Note: the PDK is modified. The flow below ran on ASAP7 with modified .lib files, in which the cells' delays, pin capacitances and power were randomly rescaled. The results are therefore not those of the original ASAP7. The other PDK files (.lef, .gds, wire RC) are unchanged.

### config.mk
export PLATFORM = asap7
export DESIGN_NAME = sklansky_mp_adder
export DESIGN_NICKNAME = d
export VERILOG_FILES = /design/src/rtl/sklansky_mp_adder.sv
export SDC_FILE = /design/constraint.sdc
export NUM_CORES = 1
export LEC_CHECK = 0
export BC_NLDM_LIB_FILES = /design/modified/asap7sc7p5t_AO_RVT_FF_nldm_211120.lib /design/modified/asap7sc7p5t_INVBUF_RVT_FF_nldm_220122.lib /design/modified/asap7sc7p5t_OA_RVT_FF_nldm_211120.lib /design/modified/asap7sc7p5t_SIMPLE_RVT_FF_nldm_211120.lib /design/modified/asap7sc7p5t_SEQ_RVT_FF_nldm_220123.lib
export BUFFER_PORTS_ARGS = -buffer_cell BUFx3_ASAP7_75t_R
export CAP_MARGIN = 0
export CORE_ASPECT_RATIO = 0.6
export CORE_MARGIN = 1
export CORE_UTILIZATION = 35
export CORNER = BC
export DETAILED_ROUTE_END_ITERATION = 10
export GPL_ROUTABILITY_DRIVEN = 0
export GPL_TIMING_DRIVEN = 0
export SLEW_MARGIN = 20
export SYNTH_ARGS = -nofsm -noshare
export SYNTH_HDL_FRONTEND = slang
export SYNTH_SLANG_ARGS = --single-unit
### constraint.sdc
# times in ps, capacitances in fF
create_clock -name clk -period 420 [get_ports clk]
set_input_delay 42 -clock clk [delete_from_list [all_inputs] [get_ports clk]]
set_output_delay 42 -clock clk [all_outputs]
set_load 1 [all_outputs]
### src/rtl/sklansky_mp_adder.sv
// Multi-precision adder: streams 16-bit word pairs (LSW first) through one Sklansky prefix core.
// Optional subtract mode is enabled by defining MPADD_SUB_EN (adds the in_sub port).

module sklansky (
  input  logic [15:0] a,
  input  logic [15:0] b,
  input  logic        cin,
  output logic [15:0] sum,
  output logic        cout
);
  always_comb begin
    logic [15:0] g, p, gn, pn, p0;
    p0 = a ^ b;
    g  = a & b;
    p  = p0;
    // Folding cin into bit 0's generate makes every group carry include it.
    g[0] = g[0] | (p0[0] & cin);
    for (int l = 0; l < 4; l++) begin
      gn = g;
      pn = p;
      for (int i = 0; i < 16; i++) begin
        if (((i >> l) & 1) != 0) begin
          gn[4'(i)] = g[4'(i)] | (p[4'(i)] & g[4'(((i >> l) << l) - 1)]);
          pn[4'(i)] = p[4'(i)] & p[4'(((i >> l) << l) - 1)];
        end
      end
      g = gn;
      p = pn;
    end
    sum  = p0 ^ {g[14:0], cin};
    cout = g[15];
  end
endmodule

module sklansky_mp_adder #(
  parameter int MAX_WORDS = 8
) (
  input  logic        clk,
  input  logic        rst,
  input  logic        cin_init,
`ifdef MPADD_SUB_EN
  input  logic        in_sub,
`endif
  input  logic        in_valid,
  output logic        in_ready,
  input  logic [15:0] in_a,
  input  logic [15:0] in_b,
  input  logic        in_last,
  output logic        out_valid,
  input  logic        out_ready,
  output logic [15:0] out_sum,
  output logic        out_last,
  output logic        out_cout,
  output logic        out_len_err,
  output logic        busy
);
  localparam int CW = $clog2(MAX_WORDS) + 1;

  typedef enum logic {IDLE, RUN} state_t;

  state_t          state, state_nxt;
  logic [CW-1:0]   word_cnt, cnt_nxt;
  logic            carry_q, carry_nxt;
  logic            last_nxt, cout_nxt, len_err_nxt;
  logic            xfer_in;
  logic [15:0]     add_b, add_sum;
  logic            add_cin, add_cout;

  assign in_ready = !out_valid || out_ready;
  assign xfer_in  = in_valid && in_ready;
  assign busy     = (state == RUN);

`ifdef MPADD_SUB_EN
  logic sub_q, sub_eff;

  // The mode bit is taken from the port on word 0 and from the register afterwards.
  assign sub_eff = (state == IDLE) ? in_sub : sub_q;
  assign add_b   = sub_eff ? ~in_b : in_b;
  assign add_cin = (state == IDLE) ? (in_sub | cin_init) : carry_q;

  always_ff @(posedge clk or posedge rst) begin
    if (rst)
      sub_q <= 1'b0;
    else if (xfer_in && state == IDLE)
      sub_q <= in_sub;
  end
`else
  assign add_b   = in_b;
  assign add_cin = (state == IDLE) ? cin_init : carry_q;
`endif

  sklansky u_core (
    .a    (in_a),
    .b    (add_b),
    .cin  (add_cin),
    .sum  (add_sum),
    .cout (add_cout)
  );

  always_comb begin
    state_nxt   = state;
    cnt_nxt     = word_cnt;
    carry_nxt   = carry_q;
    last_nxt    = 1'b0;
    cout_nxt    = 1'b0;
    len_err_nxt = 1'b0;
    if (xfer_in) begin
      carry_nxt = add_cout;
      case (state)
        IDLE: begin
          if (in_last) begin
            last_nxt  = 1'b1;
            cout_nxt  = add_cout;
            carry_nxt = 1'b0;
            cnt_nxt   = '0;
          end else begin
            state_nxt = RUN;
            cnt_nxt   = CW'(1);
          end
        end
        RUN: begin
          if (in_last || word_cnt == CW'(MAX_WORDS - 1)) begin
            last_nxt    = 1'b1;
            cout_nxt    = add_cout;
            len_err_nxt = !in_last;
            carry_nxt   = 1'b0;
            cnt_nxt     = '0;
            state_nxt   = IDLE;
          end else begin
            cnt_nxt = word_cnt + CW'(1);
          end
        end
        default: state_nxt = IDLE;
      endcase
    end
  end

  always_ff @(posedge clk or posedge rst) begin
    if (rst) begin
      state       <= IDLE;
      word_cnt    <= '0;
      carry_q     <= 1'b0;
      out_valid   <= 1'b0;
      out_sum     <= '0;
      out_last    <= 1'b0;
      out_cout    <= 1'b0;
      out_len_err <= 1'b0;
    end else begin
      state    <= state_nxt;
      word_cnt <= cnt_nxt;
      carry_q  <= carry_nxt;
      // Output register loads on accept; otherwise drains once the consumer takes it.
      if (xfer_in) begin
        out_valid   <= 1'b1;
        out_sum     <= add_sum;
        out_last    <= last_nxt;
        out_cout    <= cout_nxt;
        out_len_err <= len_err_nxt;
      end else if (out_valid && out_ready) begin
        out_valid <= 1'b0;
      end
    end
  end
endmodule

### asap7_excerpts/config.mk
# Some lines of asap7/config.mk
# A value set with ?= is a default, which the design's own settings replace.
export DONT_USE_CELLS          = *x1p*_ASAP7* *xp*_ASAP7*
export DONT_USE_CELLS          += SDF* ICG*
export MIN_ROUTING_LAYER       ?= M2
export MIN_CLK_ROUTING_LAYER   ?= M4
export MAX_ROUTING_LAYER       ?= M7
### asap7_excerpts/tech.lef
# Some lines of asap7/lef/asap7_tech_1x_201209.lef
LAYER M2
  TYPE ROUTING ;
  DIRECTION HORIZONTAL ;
  WIDTH 0.018 ;
  PITCH 0.045 0.036 ;
END M2
LAYER M3
  TYPE ROUTING ;
  DIRECTION VERTICAL ;
  PITCH 0.036 ;
  WIDTH 0.018 ;
END M3
LAYER M4
  TYPE ROUTING ;
  DIRECTION HORIZONTAL ;
  PITCH 0.048 ;
  WIDTH 0.024 ;
END M4
LAYER M5
  TYPE ROUTING ;
  DIRECTION VERTICAL ;
  PITCH 0.048 ;
  WIDTH 0.024 ;
END M5
LAYER M6
  TYPE ROUTING ;
  DIRECTION HORIZONTAL ;
  PITCH 0.064 ;
  WIDTH 0.032 ;
END M6
LAYER M7
  TYPE ROUTING ;
  DIRECTION VERTICAL ;
  PITCH 0.064 ;
  WIDTH 0.032 ;
  TYPE ROUTING ;
  DIRECTION VERTICAL ;
END M7
# Some lines of asap7/lef/asap7sc7p5t_28_R_1x_220121a.lef
SITE asap7sc7p5t
  CLASS CORE ;
  SIZE 0.054 BY 0.270 ;
END asap7sc7p5t
### asap7_excerpts/setRC.tcl
# Some lines of asap7/setRC.tcl
# Resistance in kohm and capacitance in fF, per um of wire. Final timing uses extracted values instead.
set_layer_rc -layer M2 -resistance 4.62311E-02 -capacitance 1.84542E-01
set_layer_rc -layer M3 -resistance 3.63251E-02 -capacitance 1.53955E-01
set_layer_rc -layer M4 -resistance 2.03083E-02 -capacitance 1.89434E-01
set_layer_rc -layer M5 -resistance 1.93005E-02 -capacitance 1.71593E-01
set_layer_rc -layer M6 -resistance 1.18619E-02 -capacitance 1.76146E-01
set_layer_rc -layer M7 -resistance 1.25311E-02 -capacitance 1.47030E-01
set_wire_rc -signal -resistance 3.23151E-02 -capacitance 1.73323E-01
set_wire_rc -clock -resistance 5.13971E-02 -capacitance 1.44549E-01
### asap7_excerpts/modified/cells.lib
/* modified .lib (not the original values) */
/* An excerpt, not the whole library; the values are the modified ones that the flow read. Cells:
   for some kinds of gate, the type with the most instances after synthesis of run 1. Some cells of
   the worst setup path after synthesis of run 1 are included. Delay tables are given for some arcs
   of that path, cut to the rows and columns near its slews and loads. Where several tables fit an
   arc's edges, the slowest sets its delay; tables that set no delay on this path are left out.
   Further tables are examples, with their first few index points only. All files have the units and
   conditions of the first. Everything else is left out. */
/* /design/modified/asap7sc7p5t_AO_RVT_FF_nldm_211120.lib (modified) */
library (asap7sc7p5t_AO_RVT_FF_nldm_211120) {
  delay_model : table_lookup;
  capacitive_load_unit (1,ff);
  leakage_power_unit : "1pW";
  time_unit : "1ps";
  voltage_unit : "1V";
  nom_voltage : 0.77;
  lu_table_template (delay_template_7x7_x1) {
    variable_1 : input_net_transition;
    variable_2 : total_output_net_capacitance;
  }
  cell (AO21x1_ASAP7_75t_R) {
    area : 0.08748;
    leakage_power () {
      value : 201.757;
    }
    pin (Y) {
      direction : output;
      function : "(A1 * A2) + (B)";
      timing () {
        related_pin : "B";
        timing_sense : positive_unate;
        timing_type : combinational;
        when : "(!A1 * A2)";
        cell_fall (delay_template_7x7_x1) {
          index_1 ("5, 10, 20");
          index_2 ("1.44, 2.88");
          values ( \
            "12.8767, 15.721", \
            "13.7141, 16.55", \
            "15.2968, 18.1498" \
          );
        }
      }
    }
    pin (A1) {
      direction : input;
      capacitance : 0.514607;
    }
    pin (A2) {
      direction : input;
      capacitance : 0.526364;
    }
    pin (B) {
      direction : input;
      capacitance : 0.526604;
    }
  }
}
/* /design/modified/asap7sc7p5t_INVBUF_RVT_FF_nldm_220122.lib (modified) */
library (asap7sc7p5t_INVBUF_RVT_FF_nldm_211120) {
  lu_table_template (delay_template_7x7_x1) {
    variable_1 : input_net_transition;
    variable_2 : total_output_net_capacitance;
  }
  power_lut_template (power_template_7x7_x1) {
    variable_1 : input_transition_time;
    variable_2 : total_output_net_capacitance;
  }
  cell (BUFx2_ASAP7_75t_R) {
    area : 0.0729;
    leakage_power () {
      value : 206.139;
    }
    pin (Y) {
      direction : output;
      function : "A";
      timing () {
        related_pin : "A";
        timing_sense : positive_unate;
        timing_type : combinational;
        cell_fall (delay_template_7x7_x1) {
          index_1 ("10, 20");
          index_2 ("1.44, 2.88, 5.76, 11.52");
          values ( \
            "13.0787, 15.0032, 18.2972, 24.3349", \
            "15.798, 17.7301, 21.0264, 27.0274" \
          );
        }
      }
    }
    pin (A) {
      direction : input;
      capacitance : 0.4097;
    }
  }
  cell (INVx1_ASAP7_75t_R) {
    area : 0.04374;
    leakage_power () {
      value : 40.4441;
    }
    pin (Y) {
      direction : output;
      function : "!A";
      timing () {
        related_pin : "A";
        timing_sense : negative_unate;
        timing_type : combinational;
        cell_fall (delay_template_7x7_x1) {
          index_1 ("5, 10, 20, 40");
          index_2 ("0.72, 1.44, 2.88");
          values ( \
            "3.28549, 4.46515, 6.81054", \
            "4.1373, 5.5557, 7.95879", \
            "5.20898, 7.11214, 10.0512", \
            "6.54571, 9.11169, 13.086" \
          );
        }
      }
      internal_power () {
        related_pin : "A";
        rise_power (power_template_7x7_x1) {
          index_1 ("5, 10, 20");
          index_2 ("0.72, 1.44, 2.88");
          values ( \
            "0.124891, 0.128626, 0.131691", \
            "0.120249, 0.122497, 0.124772", \
            "0.12187, 0.122749, 0.123482" \
          );
        }
      }
    }
    pin (A) {
      direction : input;
      capacitance : 0.478601;
    }
  }
}
/* /design/modified/asap7sc7p5t_OA_RVT_FF_nldm_211120.lib (modified) */
library (asap7sc7p5t_OA_RVT_FF_nldm_211120) {
  lu_table_template (delay_template_7x7_x1) {
    variable_1 : input_net_transition;
    variable_2 : total_output_net_capacitance;
  }
  cell (OA21x2_ASAP7_75t_R) {
    area : 0.10206;
    leakage_power () {
      value : 178.773;
    }
    pin (Y) {
      direction : output;
      function : "(A1 * B) + (A2 * B)";
      timing () {
        related_pin : "A2";
        timing_sense : positive_unate;
        timing_type : combinational;
        cell_fall (delay_template_7x7_x1) {
          index_1 ("5, 10, 20");
          index_2 ("1.44, 2.88");
          values ( \
            "15.2017, 17.4382", \
            "16.4591, 18.6497", \
            "19.159, 21.3602" \
          );
        }
      }
    }
    pin (A1) {
      direction : input;
      capacitance : 0.488502;
    }
    pin (A2) {
      direction : input;
      capacitance : 0.512307;
    }
    pin (B) {
      direction : input;
      capacitance : 0.502694;
    }
  }
}
/* /design/modified/asap7sc7p5t_SIMPLE_RVT_FF_nldm_211120.lib (modified) */
library (asap7sc7p5t_SIMPLE_RVT_FF_nldm_250407) {
  lu_table_template (delay_template_7x7) {
    variable_1 : input_net_transition;
    variable_2 : total_output_net_capacitance;
  }
  power_lut_template (power_template_7x7) {
    variable_1 : input_transition_time;
    variable_2 : total_output_net_capacitance;
  }
  cell (AND2x2_ASAP7_75t_R) {
    area : 0.08748;
    cell_leakage_power : 148.051;
    leakage_power () {
      value : 148.051;
    }
    pin (Y) {
      direction : output;
      function : "(A * B)";
      timing () {
        related_pin : "B";
        timing_sense : positive_unate;
        timing_type : combinational;
        cell_rise (delay_template_7x7) {
          index_1 ("5, 10, 20");
          index_2 ("1.44, 2.88");
          values ( \
            "12.2242, 14.3338", \
            "13.4462, 15.5466", \
            "15.6862, 17.7855" \
          );
        }
      }
    }
    pin (A) {
      direction : input;
      capacitance : 0.435456;
    }
    pin (B) {
      direction : input;
      capacitance : 0.444298;
    }
  }
  cell (FAx1_ASAP7_75t_R) {
    area : 0.20412;
    cell_leakage_power : 177.425;
    leakage_power () {
      value : 177.425;
    }
    pin (CON) {
      direction : output;
      function : "(!A * !B) + (!A * !CI) + (!B * !CI)";
    }
    pin (SN) {
      direction : output;
      function : "(A * B * !CI) + (A * !B * CI) + (!A * B * CI) + (!A * !B * !CI)";
    }
    pin (A) {
      direction : input;
      capacitance : 2.18631;
    }
    pin (B) {
      direction : input;
      capacitance : 2.39892;
    }
    pin (CI) {
      direction : input;
      capacitance : 1.76688;
    }
  }
  cell (MAJx2_ASAP7_75t_R) {
    area : 0.13122;
    pin (Y) {
      direction : output;
      function : "(A * B) + (A * C) + (B * C)";
      timing () {
        related_pin : "A";
        timing_sense : positive_unate;
        timing_type : combinational;
        when : "(B * !C)";
        cell_fall (delay_template_7x7) {
          index_1 ("5, 10");
          index_2 ("1.44, 2.88");
          values ( \
            "12.0115, 13.6463", \
            "12.9395, 14.5663" \
          );
        }
      }
    }
    pin (A) {
      direction : input;
      capacitance : 0.706295;
    }
    pin (B) {
      direction : input;
      capacitance : 1.33825;
    }
    pin (C) {
      direction : input;
      capacitance : 1.15245;
    }
  }
  cell (NAND2x1_ASAP7_75t_R) {
    area : 0.08748;
    cell_leakage_power : 84.7064;
    leakage_power () {
      value : 84.7064;
    }
    pin (Y) {
      direction : output;
      function : "(!A) + (!B)";
      timing () {
        related_pin : "A";
        timing_sense : negative_unate;
        timing_type : combinational;
        cell_rise (delay_template_7x7) {
          index_1 ("5, 10");
          index_2 ("0.72, 1.44, 2.88");
          values ( \
            "5.9713, 7.51304, 10.51", \
            "7.23336, 8.78431, 11.8016" \
          );
        }
      }
    }
    pin (A) {
      direction : input;
      capacitance : 0.830815;
    }
    pin (B) {
      direction : input;
      capacitance : 0.832023;
    }
  }
  cell (NOR2x1_ASAP7_75t_R) {
    area : 0.08748;
    cell_leakage_power : 88.076;
    leakage_power () {
      value : 88.076;
    }
    pin (Y) {
      direction : output;
      function : "(!A * !B)";
      timing () {
        related_pin : "A";
        timing_sense : negative_unate;
        timing_type : combinational;
        cell_rise (delay_template_7x7) {
          index_1 ("5, 10, 20");
          index_2 ("0.72, 1.44, 2.88");
          values ( \
            "4.11866, 5.26536, 7.50816", \
            "4.85846, 6.04176, 8.29578", \
            "5.81156, 7.22238, 9.72696" \
          );
        }
      }
    }
    pin (A) {
      direction : input;
      capacitance : 0.806186;
    }
    pin (B) {
      direction : input;
      capacitance : 0.817101;
    }
  }
  cell (OR2x2_ASAP7_75t_R) {
    area : 0.08748;
    cell_leakage_power : 212.53;
    leakage_power () {
      value : 212.53;
    }
    pin (Y) {
      direction : output;
      function : "(A) + (B)";
      timing () {
        related_pin : "A";
        timing_sense : positive_unate;
        timing_type : combinational;
        cell_rise (delay_template_7x7) {
          index_1 ("5, 10, 20");
          index_2 ("1.44, 2.88");
          values ( \
            "9.2844, 10.8154", \
            "10.2989, 11.8258", \
            "12.2108, 13.7378" \
          );
        }
      }
    }
    pin (A) {
      direction : input;
      capacitance : 0.493742;
    }
    pin (B) {
      direction : input;
      capacitance : 0.491956;
    }
  }
  cell (TIEHIx1_ASAP7_75t_R) {
    area : 0.04374;
    cell_leakage_power : 1.9805;
    leakage_power () {
      value : 1.9805;
    }
    pin (H) {
      direction : output;
      function : "1";
    }
  }
  cell (XNOR2x2_ASAP7_75t_R) {
    area : 0.16038;
    cell_leakage_power : 239.266;
    leakage_power () {
      value : 239.266;
    }
    pin (Y) {
      direction : output;
      function : "(A * B) + (!A * !B)";
      internal_power () {
        related_pin : "B";
        rise_power (power_template_7x7) {
          index_1 ("5, 10");
          index_2 ("1.44, 2.88, 5.76");
          values ( \
            "1.48626, 1.50972, 1.52962", \
            "1.47206, 1.49411, 1.51524" \
          );
        }
      }
    }
    pin (A) {
      direction : input;
      capacitance : 0.76839;
    }
    pin (B) {
      direction : input;
      capacitance : 0.720181;
    }
  }
  cell (XOR2x2_ASAP7_75t_R) {
    area : 0.16038;
    pin (Y) {
      direction : output;
      function : "(A * !B) + (!A * B)";
      timing () {
        related_pin : "A";
        timing_sense : non_unate;
        timing_type : combinational;
        cell_rise (delay_template_7x7) {
          index_1 ("10, 20, 40");
          index_2 ("1.44, 2.88, 5.76");
          values ( \
            "18.971, 20.9705, 24.3683", \
            "20.9416, 22.9428, 26.3427", \
            "23.8553, 25.8408, 29.2319" \
          );
        }
      }
    }
    pin (A) {
      direction : input;
      capacitance : 0.707036;
    }
    pin (B) {
      direction : input;
      capacitance : 0.768035;
    }
  }
}
/* /design/modified/asap7sc7p5t_SEQ_RVT_FF_nldm_220123.lib (modified) */
library (asap7sc7p5t_SEQ_RVT_FF_nldm_220123) {
  lu_table_template (delay_template_7x7) {
    variable_1 : input_net_transition;
    variable_2 : total_output_net_capacitance;
  }
  power_lut_template (passive_power_template_7x1) {
    variable_1 : input_transition_time;
  }
  cell (DFFASRHQNx1_ASAP7_75t_R) {
    area : 0.37908;
    leakage_power () {
      value : 291.727;
    }
    pin (QN) {
      direction : output;
      function : "IQN";
      timing () {
        related_pin : "CLK";
        timing_sense : non_unate;
        timing_type : rising_edge;
        cell_fall (delay_template_7x7) {
          index_1 ("5, 10");
          index_2 ("0.72, 1.44");
          values ( \
            "31.7745, 35.1834", \
            "33.1075, 36.5208" \
          );
        }
      }
    }
    pin (CLK) {
      direction : input;
      capacitance : 0.488057;
      internal_power () {
        when : "(!D * !RESETN * !SETN * !QN)";
        rise_power (passive_power_template_7x1) {
          index_1 ("5, 10");
          values ( \
            "0.36126, 0.356033" \
          );
        }
      }
    }
    pin (D) {
      direction : input;
      capacitance : 0.604726;
    }
    pin (RESETN) {
      direction : input;
      capacitance : 0.778822;
    }
    pin (SETN) {
      direction : input;
      capacitance : 1.12953;
    }
    ff (IQN,IQNN) {
      clear : "!SETN";
      clocked_on : "CLK";
      next_state : "!D";
      preset : "!RESETN";
    }
  }
}
(results with the modified .lib)
# The excerpt's cells in the synthesized netlist of run 1

Instances and area:

| cell type                     | count | area (µm²) |
|---|---|---|
| INVx1                         | 38    | 1.662 |
| DFFASRHQNx1                   | 26    | 9.856 |
| AND2x2                        | 18    | 1.575 |
| AO21x1                        | 18    | 1.575 |
| XNOR2x2                       | 11    | 1.764 |
| XOR2x2                        | 11    | 1.764 |
| NAND2x1                       | 11    | 0.962 |
| BUFx2                         | 9     | 0.656 |
| OA21x2                        | 8     | 0.816 |
| OR2x2                         | 7     | 0.612 |
| FAx1                          | 4     | 0.816 |
| NOR2x1                        | 3     | 0.262 |
| MAJx2                         | 1     | 0.131 |
| TIEHIx1                       | 1     | 0.044 |
| types not in the excerpt (13) | 28    | 3.208 |
| all cells                     | 194   | 25.705 |

# Worst setup path after synthesis of run 1, arc by arc

OpenSTA, ideal clock, no wires.

Kind: reg-to-reg
Launch clock arrival: 0.0 ps

Arcs:

| cell type   | timing arc | edges      | slew at the input (ps) | output load (fF) | cell delay (ps) |
|---|---|---|---|---|---|
| DFFASRHQNx1 | CLK->QN    | rise->fall | 0.0                    | 0.41             | 29.0 |
| BUFx2       | A->Y       | fall->fall | 10.7                   | 3.63             | 16.1 |
| AND2x2      | A->Y       | fall->fall | 10.7                   | 0.53             | 12.8 |
| AO21x1      | B->Y       | fall->fall | 4.3                    | 1.77             | 13.4 |
| FAx1        | CI->CON    | fall->rise | 9.1                    | 0.48             | 8.5 |
| INVx1       | A->Y       | rise->fall | 14.5                   | 1.77             | 6.9 |
| FAx1        | CI->CON    | fall->rise | 8.5                    | 2.24             | 14.5 |
| INVx1       | A->Y       | rise->fall | 26.0                   | 0.71             | 5.6 |
| MAJx2       | A->Y       | fall->fall | 6.7                    | 0.96             | 11.8 |
| OA21x2      | A2->Y      | fall->fall | 4.9                    | 1.75             | 15.6 |
| INVx1       | A->Y       | fall->rise | 8.0                    | 1.76             | 6.3 |
| FAx1        | CI->CON    | rise->fall | 8.9                    | 0.71             | 7.7 |
| XOR2x2      | A->Y       | fall->rise | 11.5                   | 0.44             | 17.9 |
| AND2x2      | B->Y       | rise->rise | 4.7                    | 0.52             | 10.8 |
| AO21x1      | B->Y       | rise->rise | 4.9                    | 0.60             | 7.5 |

Arrival time: 184.3 ps
Required time: 407.3 ps
Path slack: 223.0 ps

(results with the modified .lib)
==> impl_metrics.tcl, run 1 <==
set metrics [dict create \
    num_io_pins 60 \
    combPwrFrac 0.401 \
    critPathMaxFanout 6 \
    fillers 411 \
    path_buf_inv 4 \
    dpl.hpwl_um 413.7 \
    clock_power_share 0.194 \
    required_ps 443 \
    switching_share 0.2877 \
    power.leakage_uw 0.03523 \
    slowest_delay_ps 34 \
    slowest_stage "DFFASRHQNx1" \
    num_antenna_cells 0 \
    drtIter0Drc 54 \
    route.m3.wl_um 190 \
    core_area_sq_um 71.38 \
    powerDensity_mw_per_mm2 7762 \
    cts.clk_slew.worst_paths_ps 17 \
    path_cells "BUFx2 > AND2x2 > AO21x1 > FAx1 > INVx1 > FAx1 > INVx1 > MAJx2 > OA21x2 > INVx1 > FAx1 > XOR2x2 > AND2x2 > AO21x1" \
    yosysSeqAreaShare 0.3834 \
    wire_per_inst_um 1.518 \
    drv_slew 0 \
    setup_viol 0 \
    initial_core_util 0.3601 \
    grt_start_max_net_pins 27 \
    wl_m2_um 228 \
    drive_above_1_share 0.4787 \
    rsz0062_at_grt "false" \
    die_w_um 13.06 \
    syn-cell-area_sq_um 25.71 \
    ir_worst_vdd_mv 3.249 \
    worstSetupStartpointType "flip-flop" \
    fmax_mhz 4809 \
    min_period_ps 208.0 \
    p_seq_frac 0.405 \
    dp_cells 326 \
    syn_inst 194 \
    grt_overflow 0 \
    numCtsBuffers 3 \
    whs_ps 12.67 \
    cts_max_path_buffers 2 \
    switching_power_uw 75.69 \
    dieArea_sq_um 112.8 \
    yosysWarnings 1 \
    postCtsSetupBuffers 0 \
    grt_use_total 0.05624 \
    portBuffers 59 \
    grt_pass1_vias 1735 \
    via_per_inst 5.630 \
    root_buffer "BUFx4" \
    route.m4.wl_um 63 \
    relSlewSlack 0.6461 \
    grt_pass1_wl_um 812 \
    p_int_uw 187.4 \
    die_h_um 8.638 \
    finalClockSkew_ps 2.093 \
    ctsResizeCount 0 \
    status "finished clean" \
    ys_types 27 \
    hold_buffers 0 \
    hold_viol 0 \
    clock_latency_ps 34 \
    stdcell_count 330 \
    syn_area_per_cell_sq_um 0.1325 \
    crit_type "reg -> reg" \
    crit_path_end_kind "flip-flop" \
    ys_ff_latch 26 \
    nets 325 \
    cts_tree "done" \
    area_growth_pct 31.88 \
    cts-htree-levels 1 \
    drc_errors 0 \
    rows 24 \
    antenna_left 0 \
    max_cap_viol_count 0 \
    hold_path.class "in -> reg" \
    drt-total-wl_um 501 \
    cts_num_sinks 26 \
    tightest_slew_ps 113.2 \
    fin_crit_sh 0.4952 \
    dr.pass1.iters 3 \
    cp.arrival_ps 231 \
    fin_util 0.4749 \
    path_delay_family "adder cells" \
    setup_tns_ps 0 \
    via_count 1858 \
]
[final cells by class]
class	count	area (sq um)	area share
sequential	26	9.856	0.2908
buffer	10	0.8019	0.02366
timing repair buffer	59	5.161	0.1523
clock buffer	4	0.5395	0.01591
tap	48	1.400	0.04129
tie	26	1.137	0.03355
multi-input combinational	119	13.34	0.3935
inverter	38	1.662	0.04903
[worst paths after layout]
path / to / depth (start not counted) / slack (ps) / start
setup reg to reg: out_sum[5]$_DFFE_PP0P_ / 14 / 212 / busy$_DFFE_PP0P_
setup / recovery: out_sum[5]$_DFFE_PP0P_ / 14 / 212 / busy$_DFFE_PP0P_
min in group asynchronous: out_sum[10]$_DFFE_PP0P_ / 2 / 30 / rst
hold reg to reg: out_cout$_DFFE_PP0P_ / 1 / 33 / out_cout$_DFFE_PP0P_
hold / removal: out_valid$_DFFE_PP0P_ / 3 / 13 / in_valid
max in group asynchronous: word_cnt[1]$_DFFE_PP0P_ / 2 / 369 / rst
[stage by stage]
step	setup slack, ps	power (uW)	instance area, sq um
floorplan	223.0	180.8	26.80
global route	207.2	273.4	33.90
finish	212.0	263.1	33.90
global placement	213.6	214.6	33.36
CTS	212.6	265.7	33.90
detailed placement	213.4	215.2	33.36
[kinds of logic after synthesis]
kind of cell | count (synthesis) | share of synthesized area
compound gates | 40 | 0.1634
xor+xnor | 22 | 0.1373
fa+ha+maj | 5 | 0.03687
buf+inv | 48 | 0.09586
flops | 26 | 0.3834
other cells | 1 | 0.001702
simple gates | 52 | 0.1815
[state kept, by name, summed over array words and instances (netlist names)]
register / count
out_cout: 1
out_last: 1
out_len_err: 1
word_cnt: 4
out_valid: 1
busy: 1
out_sum: 16
carry_q: 1
[placed cells by master, fill, tap and decap left out, drive strengths merged]
master,count
OR2,7
OA211,6
OAI21,3
AND5,1
NAND2,11
AOI211,1
INV,38
MAJ,1
BUF,73
AND4,1
OR4,3
FA,4
AO21,18
TIEHI,26
AO32,2
AND2,18
OR5,1
NOR2,3
AND3,5
AOI221,1
DFFASRHQN,26
XOR2,11
OR3,2
XNOR2,11
OAI22,1
OA21,8
[synthesized netlist by cell type (all sizes together)]
cell,instances,area (sq um)
INV,38,1.662
DFFASRHQN,26,9.856
AND2,18,1.575
AO21,18,1.575
NAND2,11,0.9623
XNOR2,11,1.764
XOR2,11,1.764
BUF,10,0.8019
OA21,8,0.8165
OR2,7,0.6124
OA211,6,0.6998
AND3,5,0.4374
FA,4,0.8165
NOR2,3,0.2624
OAI21,3,0.3499
OR4,3,0.3062
AO32,2,0.2333
OR3,2,0.1750
AND4,1,0.1021
AND5,1,0.1166
AOI211,1,0.1750
AOI221,1,0.2041
MAJ,1,0.1312
OAI22,1,0.1458
OR5,1,0.1166
TIEHI,1,0.04374
[power by group through the flow]
| stage | clock network, uW | logic (uW) | registers [uW] |
|---|---|---|---|
| after floorplan | 0 | 72.6 | 108 |
| after global routing | 54.7 | 112 | 107 |
| after global placement | 0 | 106 | 109 |
| final | 51.1 | 105 | 107 |
| after CTS | 52.2 | 107 | 107 |
| after detailed placement | 0 | 106 | 109 |
[tightest hold or removal path: stages]
cell     delay, ps
BUFx3            9
INVx1            4
NAND2x1          4
[routing by layer]
layer,GRT usage,up-vias,share of wire
M4,0.03279,21,0.13
M7,0,-,0
M2,0.1453,994,0.46
M1,-,750,-
M3,0.08606,93,0.38
M5,0.01618,0,0.036
M6,0,0,0
(Power assumes the default switching activity.)
==> inputs of run 2 (changes only) <==
- clock period: 420 -> 199 ps (I/O delays scaled with it)
(results with the modified .lib)
==> run 2 against run 1 <==
Against the previous run: via count rose by 1.4%; maximum frequency rose by 7.8%; clock skew barely moved; core utilization rose by 0.59 points; critical path type unchanged; critical endpoint unchanged; largest power group is now combinational cells.
==> impl_metrics.tcl, run 2 (synthesis results as in run 1) <==
set metrics [dict create \
    grt_pass1_vias 1750 \
    grtUsagem4 0.03315 \
    fin_crit_sh 0.9691 \
    antenna_left 0 \
    setup_tns_ps 0 \
    required_ps 222 \
    powerDensity_mw_per_mm2 16310 \
    num_antenna_cells 0 \
    wire_per_inst_um 1.512 \
    busiest_layer "M2" \
    initial_core_util 0.3601 \
    drive_above_1_share 0.4895 \
    cts_num_sinks 26 \
    drc_errors 0 \
    hold_path.class "in -> reg" \
    grt_pass1_wl_um 818 \
    m3_usage 0.08633 \
    nets 329 \
    numCtsBuffers 3 \
    dpl.hpwl_um 413.7 \
    cts.clk_slew.worst_paths_ps 17 \
    dr.pass1.iters 3 \
    via_count 1884 \
    portBuffers 59 \
    clock_latency_ps 35 \
    via_per_inst 5.641 \
    power.leakage_uw 0.03605 \
    min_period_ps 192.8 \
    dieArea_sq_um 112.8 \
    hold_viol 0 \
    crit_type "reg -> reg" \
    cts_max_path_buffers 2 \
    grt_start_max_net_pins 27 \
    area_growth_pct 33.52 \
    crit_path_frequent_cell "FAx1" \
    root_buffer "BUFx4" \
    relSlewSlack 0.6466 \
    top_regs "out_sum (16), word_cnt (4)" \
    ir_worst_vdd_mv 6.883 \
    worstSetupStartpointType "flip-flop" \
    die_h_um 8.638 \
    die_w_um 13.06 \
    finalClockSkew_ps 2.105 \
    cts-htree-levels 1 \
    drt-total-wl_um 505 \
    max_cap_viol_count 0 \
    status "finished clean" \
    grt_use_total 0.05656 \
    mostFrequentLayoutCell "BUFx3" \
    rsz0062_at_grt "false" \
    slowest_delay_ps 34 \
    layout_common_cells "BUFx3 (63), INVx1 (37), DFFASRHQNx1 (26), TIEHIx1 (26), AO21x1 (18)" \
    critPathMaxFanout 3 \
    largest_register_ff_count 16 \
    path_cells "BUFx3 > AND2x4 > AO21x1 > FAx1 > INVx1 > FAx1 > INVx1 > MAJx2 > OA21x2 > INVx2 > FAx1 > XOR2x2 > AND2x2 > AO21x1" \
    grt_overflow 0 \
    cts_tree "done" \
    cp.arrival_ps 216 \
    fmax_mhz 5186 \
    slowest_stage "DFFASRHQNx1" \
    core_area_sq_um 71.38 \
    drv_slew 0 \
    fin_util 0.4808 \
    tightest_slew_ps 113.1 \
    drtIter0Drc 62 \
    setup_viol 0 \
    grt_util_m2 0.1463 \
    num_io_pins 60 \
    rows 24 \
    regMostFlops "out_sum" \
    crit_path_end_kind "flip-flop" \
]
run 2: repair_timing:
action                     CTS  global route
setup endpoints to repair    3             3
setup buffers                2             1
hold endpoints to repair     1             0
cloned                       0             0
pin swaps                    2             1
resized for setup            3             0
hold buffers                 1             0
run 2: metal layers:
| metal | routed length (um) | up-vias | part of all wire |
|---|---|---|---|
| M1 | - | 758 | - |
| M2 | 230 | 1014 | 0.46 |
| M3 | 192 | 91 | 0.38 |
| M4 | 63 | 21 | 0.12 |
| M5 | 18 | 0 | 0.036 |
| M6 | 0 | 0 | 0 |
| M7 | 0 | - | 0 |
run 2: cell type report:
type / count / area, sq um
sequential: 26 / 9.856
fill: 408 / 37.06
clock buffer: 4 / 0.5395
tie: 26 / 1.137
multi-input combinational: 119 / 13.40
timing repair buffer: 63 / 5.497
buffer: 10 / 0.8165
inverter: 38 / 1.677
tap: 48 / 1.400
run 2: where the power goes:
part           internal, uW  leakage (uW)  switching (uW)
Sequential              215       0.00455            10.1
Clock                  51.3       0.00108            56.7
Combinational           133        0.0304            94.2
Total                   399        0.0361             161
run 2: through the flow:
| stage | power [uW] | cells | setup slack, ps | cell area (sq um) | hold slack, ps |
|---|---|---|---|---|---|
| global route | 581.6 | 334 | 1.592 | 34.32 | 0.7166 |
| detailed placement | 454.2 | 326 | -6.007 | 33.36 | 28.73 |
| global placement | 452.9 | 326 | -5.636 | 33.36 | 28.75 |
| CTS | 564.4 | 333 | 0.1543 | 34.23 | 0.8531 |
| floorplan | 381.5 | 219 | 2.019 | 26.80 | 17.81 |
| finish | 559.9 | 334 | 6.157 | 34.32 | 0.5886 |
run 2: worst max-delay path, delay by kind of cell, from the launching register on:
family          cells  cell delay (ps)
compound gates      3               38
xor+xnor            1               18
fa+ha+maj           4               39
buf+inv             4               30
flops               1               34
simple gates        2               22
run 2: final timing paths:
check | from | end | slack, ps | depth (start not counted)
hold reg to reg | out_cout$_DFFE_PP0P_ | out_cout$_DFFE_PP0P_ | 33 | 1
setup reg to reg | busy$_DFFE_PP0P_ | out_sum[5]$_DFFE_PP0P_ | 6 | 14
min in group asynchronous | rst | out_sum[10]$_DFFE_PP0P_ | 8 | 2
hold / removal | in_valid | out_valid$_DFFE_PP0P_ | 0.6 | 4
setup / recovery | busy$_DFFE_PP0P_ | out_sum[5]$_DFFE_PP0P_ | 6 | 14
max in group asynchronous | rst | word_cnt[1]$_DFFE_PP0P_ | 170 | 2
==> inputs of run 3 (changes only) <==
- CORE_UTILIZATION: 35 -> 48
- PLACE_DENSITY: not set -> 0.78
- clock period: 199 -> 170 ps (I/O delays scaled with it)
(results with the modified .lib)
==> run 3 against run 2 <==
Against the previous run: the flow now finishes with violations (negative setup slack); clock power is 35% higher; largest power group unchanged; die area is 22% lower; register-to-register slack worse by 34 ps; combinational power rose by 19%; core utilization rose by 20 points; critical path type unchanged.
==> impl_metrics.tcl, run 3 (synthesis results as in run 1) <==
set metrics [dict create \
    status "finished, violations left" \
    violations "negative setup slack" \
    path_cells "BUFx3 > AND2x4 > AO21x1 > FAx1 > INVx1 > FAx1 > INVx1 > MAJx2 > OA21x2 > INVx2 > FAx1 > XOR2x2 > AND2x4 > AO21x1" \
    ir_worst_vdd_mv 7.965 \
    r2r_cells 14 \
    r2r_slack_ps -28 \
    hold_viol 0 \
    setup_viol 6 \
    relSlewSlack 0.6565 \
    max_cap_viol_count 0 \
    core_area_sq_um 50.74 \
    regMostFlops "out_sum" \
    antenna_left 0 \
    preCtsSetupSlack_ps -34.95 \
    drt-total-wl_um 504 \
    required_ps 192 \
    crit_type "reg -> reg" \
    drive_above_1_share 0.4966 \
    powerDensity_mw_per_mm2 19610 \
    crit_path_end_kind "flip-flop" \
    cts-htree-levels 1 \
    via_count 1975 \
    wire_per_inst_um 1.527 \
    die_h_um 7.668 \
    drtIter0Drc 25 \
    crit_path_frequent_cell "FAx1" \
    hp-start "out_ready" \
    slowest_stage "DFFASRHQNx1" \
    drv_slew 0 \
    layout_common_cells "BUFx3 (64), INVx1 (37), DFFASRHQNx1 (26), TIEHIx1 (26), AO21x1 (18)" \
    cts_tree "done" \
    setup_ws_ps -27.85 \
    dpl.hpwl_um 407.2 \
    hold_depth 4 \
    finalClockSkew_ps 3.492 \
    hold_path.class "in -> reg" \
    design_area_sq_um 34.57 \
    grt_pass1_vias 1902 \
    die_w_um 11.45 \
    min_period_ps 197.9 \
    grt_overflow 0 \
    portBuffers 59 \
    nets 333 \
    num_antenna_cells 0 \
    worstSetupStartpointType "flip-flop" \
    fin_crit_sh 1.164 \
    via_per_inst 5.985 \
    dieArea_sq_um 87.78 \
    path_buf_inv 4 \
    whs_endpoint "out_valid$_DFFE_PP0P_" \
    power.leakage_uw 0.03703 \
    root_buffer "BUFx2" \
    finalPower_uw 678.0 \
    mostFrequentLayoutCell "BUFx3" \
    wl_m2_um 209 \
    num_io_pins 60 \
    rsz0062_at_grt "true" \
    initial_core_util 0.5066 \
    setup_tns_ps -108.9 \
    cts_num_sinks 26 \
    post_dp_cell_area_sq_um 33.15 \
    grt_start_max_net_pins 27 \
    area_growth_pct 34.48 \
    cts_max_path_buffers 2 \
    rows 20 \
    largest_register_ff_count 16 \
    path_delay_family "adder cells" \
    drc_errors 0 \
    fillers 318 \
    top_regs "out_sum (16), word_cnt (4)" \
    r2r_start "busy$_DFFE_PP0P_" \
    grt_use_total 0.07252 \
    cp.arrival_ps 220 \
    dr.pass1.iters 2 \
    grt_pass1_wl_um 824 \
    cts.clk_slew.worst_paths_ps 30 \
    critPathMaxFanout 4 \
    tightest_slew_ps 109.9 \
    r2r_end "out_sum[5]$_DFFE_PP0P_" \
    route.m3.wl_um 218 \
    clock_latency_ps 33 \
    route.m4.wl_um 44 \
    fin_util 0.6813 \
    numCtsBuffers 3 \
    slowest_delay_ps 36 \
    fmax_mhz 5054 \
]
==> run 3: changes by cell type in the layout (fill, tap and decap cells not counted), sizes merged <==
cell / before / now
BUF: 77 / 81
==> run 3: worst max path at each step <==
| stage | from | to | slack, ps | cells past startpoint |
|---|---|---|---|---|
| final | busy$_DFFE_PP0P_ | out_sum[5]$_DFFE_PP0P_ | -28 | 14 |
| after global routing | busy$_DFFE_PP0P_ | out_sum[5]$_DFFE_PP0P_ | -34 | 14 |
| after CTS | busy$_DFFE_PP0P_ | out_sum[5]$_DFFE_PP0P_ | -29 | 14 |
| after detailed placement | busy$_DFFE_PP0P_ | out_sum[5]$_DFFE_PP0P_ | -35 | 14 |
| after global placement | busy$_DFFE_PP0P_ | out_sum[5]$_DFFE_PP0P_ | -34 | 14 |
| after floorplan | busy$_DFFE_PP0P_ | out_sum[5]$_DFFE_PP0P_ | -24 | 14 |
==> run 3: power by group <==
part / internal [uW] / switching (uW)
combinational: 158 / 111
sequential: 251 / 12.5
clock: 74.8 / 70.9
==> run 3: through the flow <==
stage / instances / hold slack [ps]
floorplan: 219 / 14.91
global placement: 318 / 25.90
detailed placement: 318 / 26.26
CTS: 330 / 3.120
global route: 330 / 2.192
finish: 330 / 3.250
==> run 3: what timing repair did <==
item,4_1_cts,5_1_grt
pin swaps,3,3
setup endpoints to repair,6,7
setup buffers,4,1
gates resized for setup,1,1
hold endpoints to repair,2,0
hold buffers,4,0
cloned,0,0
==> run 3: layout make-up <==
cell class                 instances  area (sq um)  share of cell area
tap                               40         1.166             0.03374
clock buffer                       4        0.6561             0.01898
inverter                          38         1.677             0.04850
sequential                        26         9.856              0.2851
buffer                            10        0.8165             0.02362
multi-input combinational        119         13.46              0.3893
timing repair buffer              67         5.803              0.1679
tie                               26         1.137             0.03290
==> run 3: layer usage <==
layer  vias up  part of all wire  global-route usage
M1         766                 -                   -
M2        1059              0.41              0.1661
M3         114              0.43              0.1364
M4          36             0.087             0.03007
M5           0             0.062             0.02458
M6           0                 0                   0
M7           -                 0                   0
==> run 3: worst reg2reg max path: stages (launching register included) <==
cell         delay (ps)
DFFASRHQNx1          36
BUFx3                14
AND2x4               12
AO21x1               14
FAx1                 10
INVx1                 7
FAx1                 12
INVx1                 5
MAJx2                12
OA21x2               16
INVx2                 4
FAx1                  8
XOR2x2               19
AND2x4               10
AO21x1                8
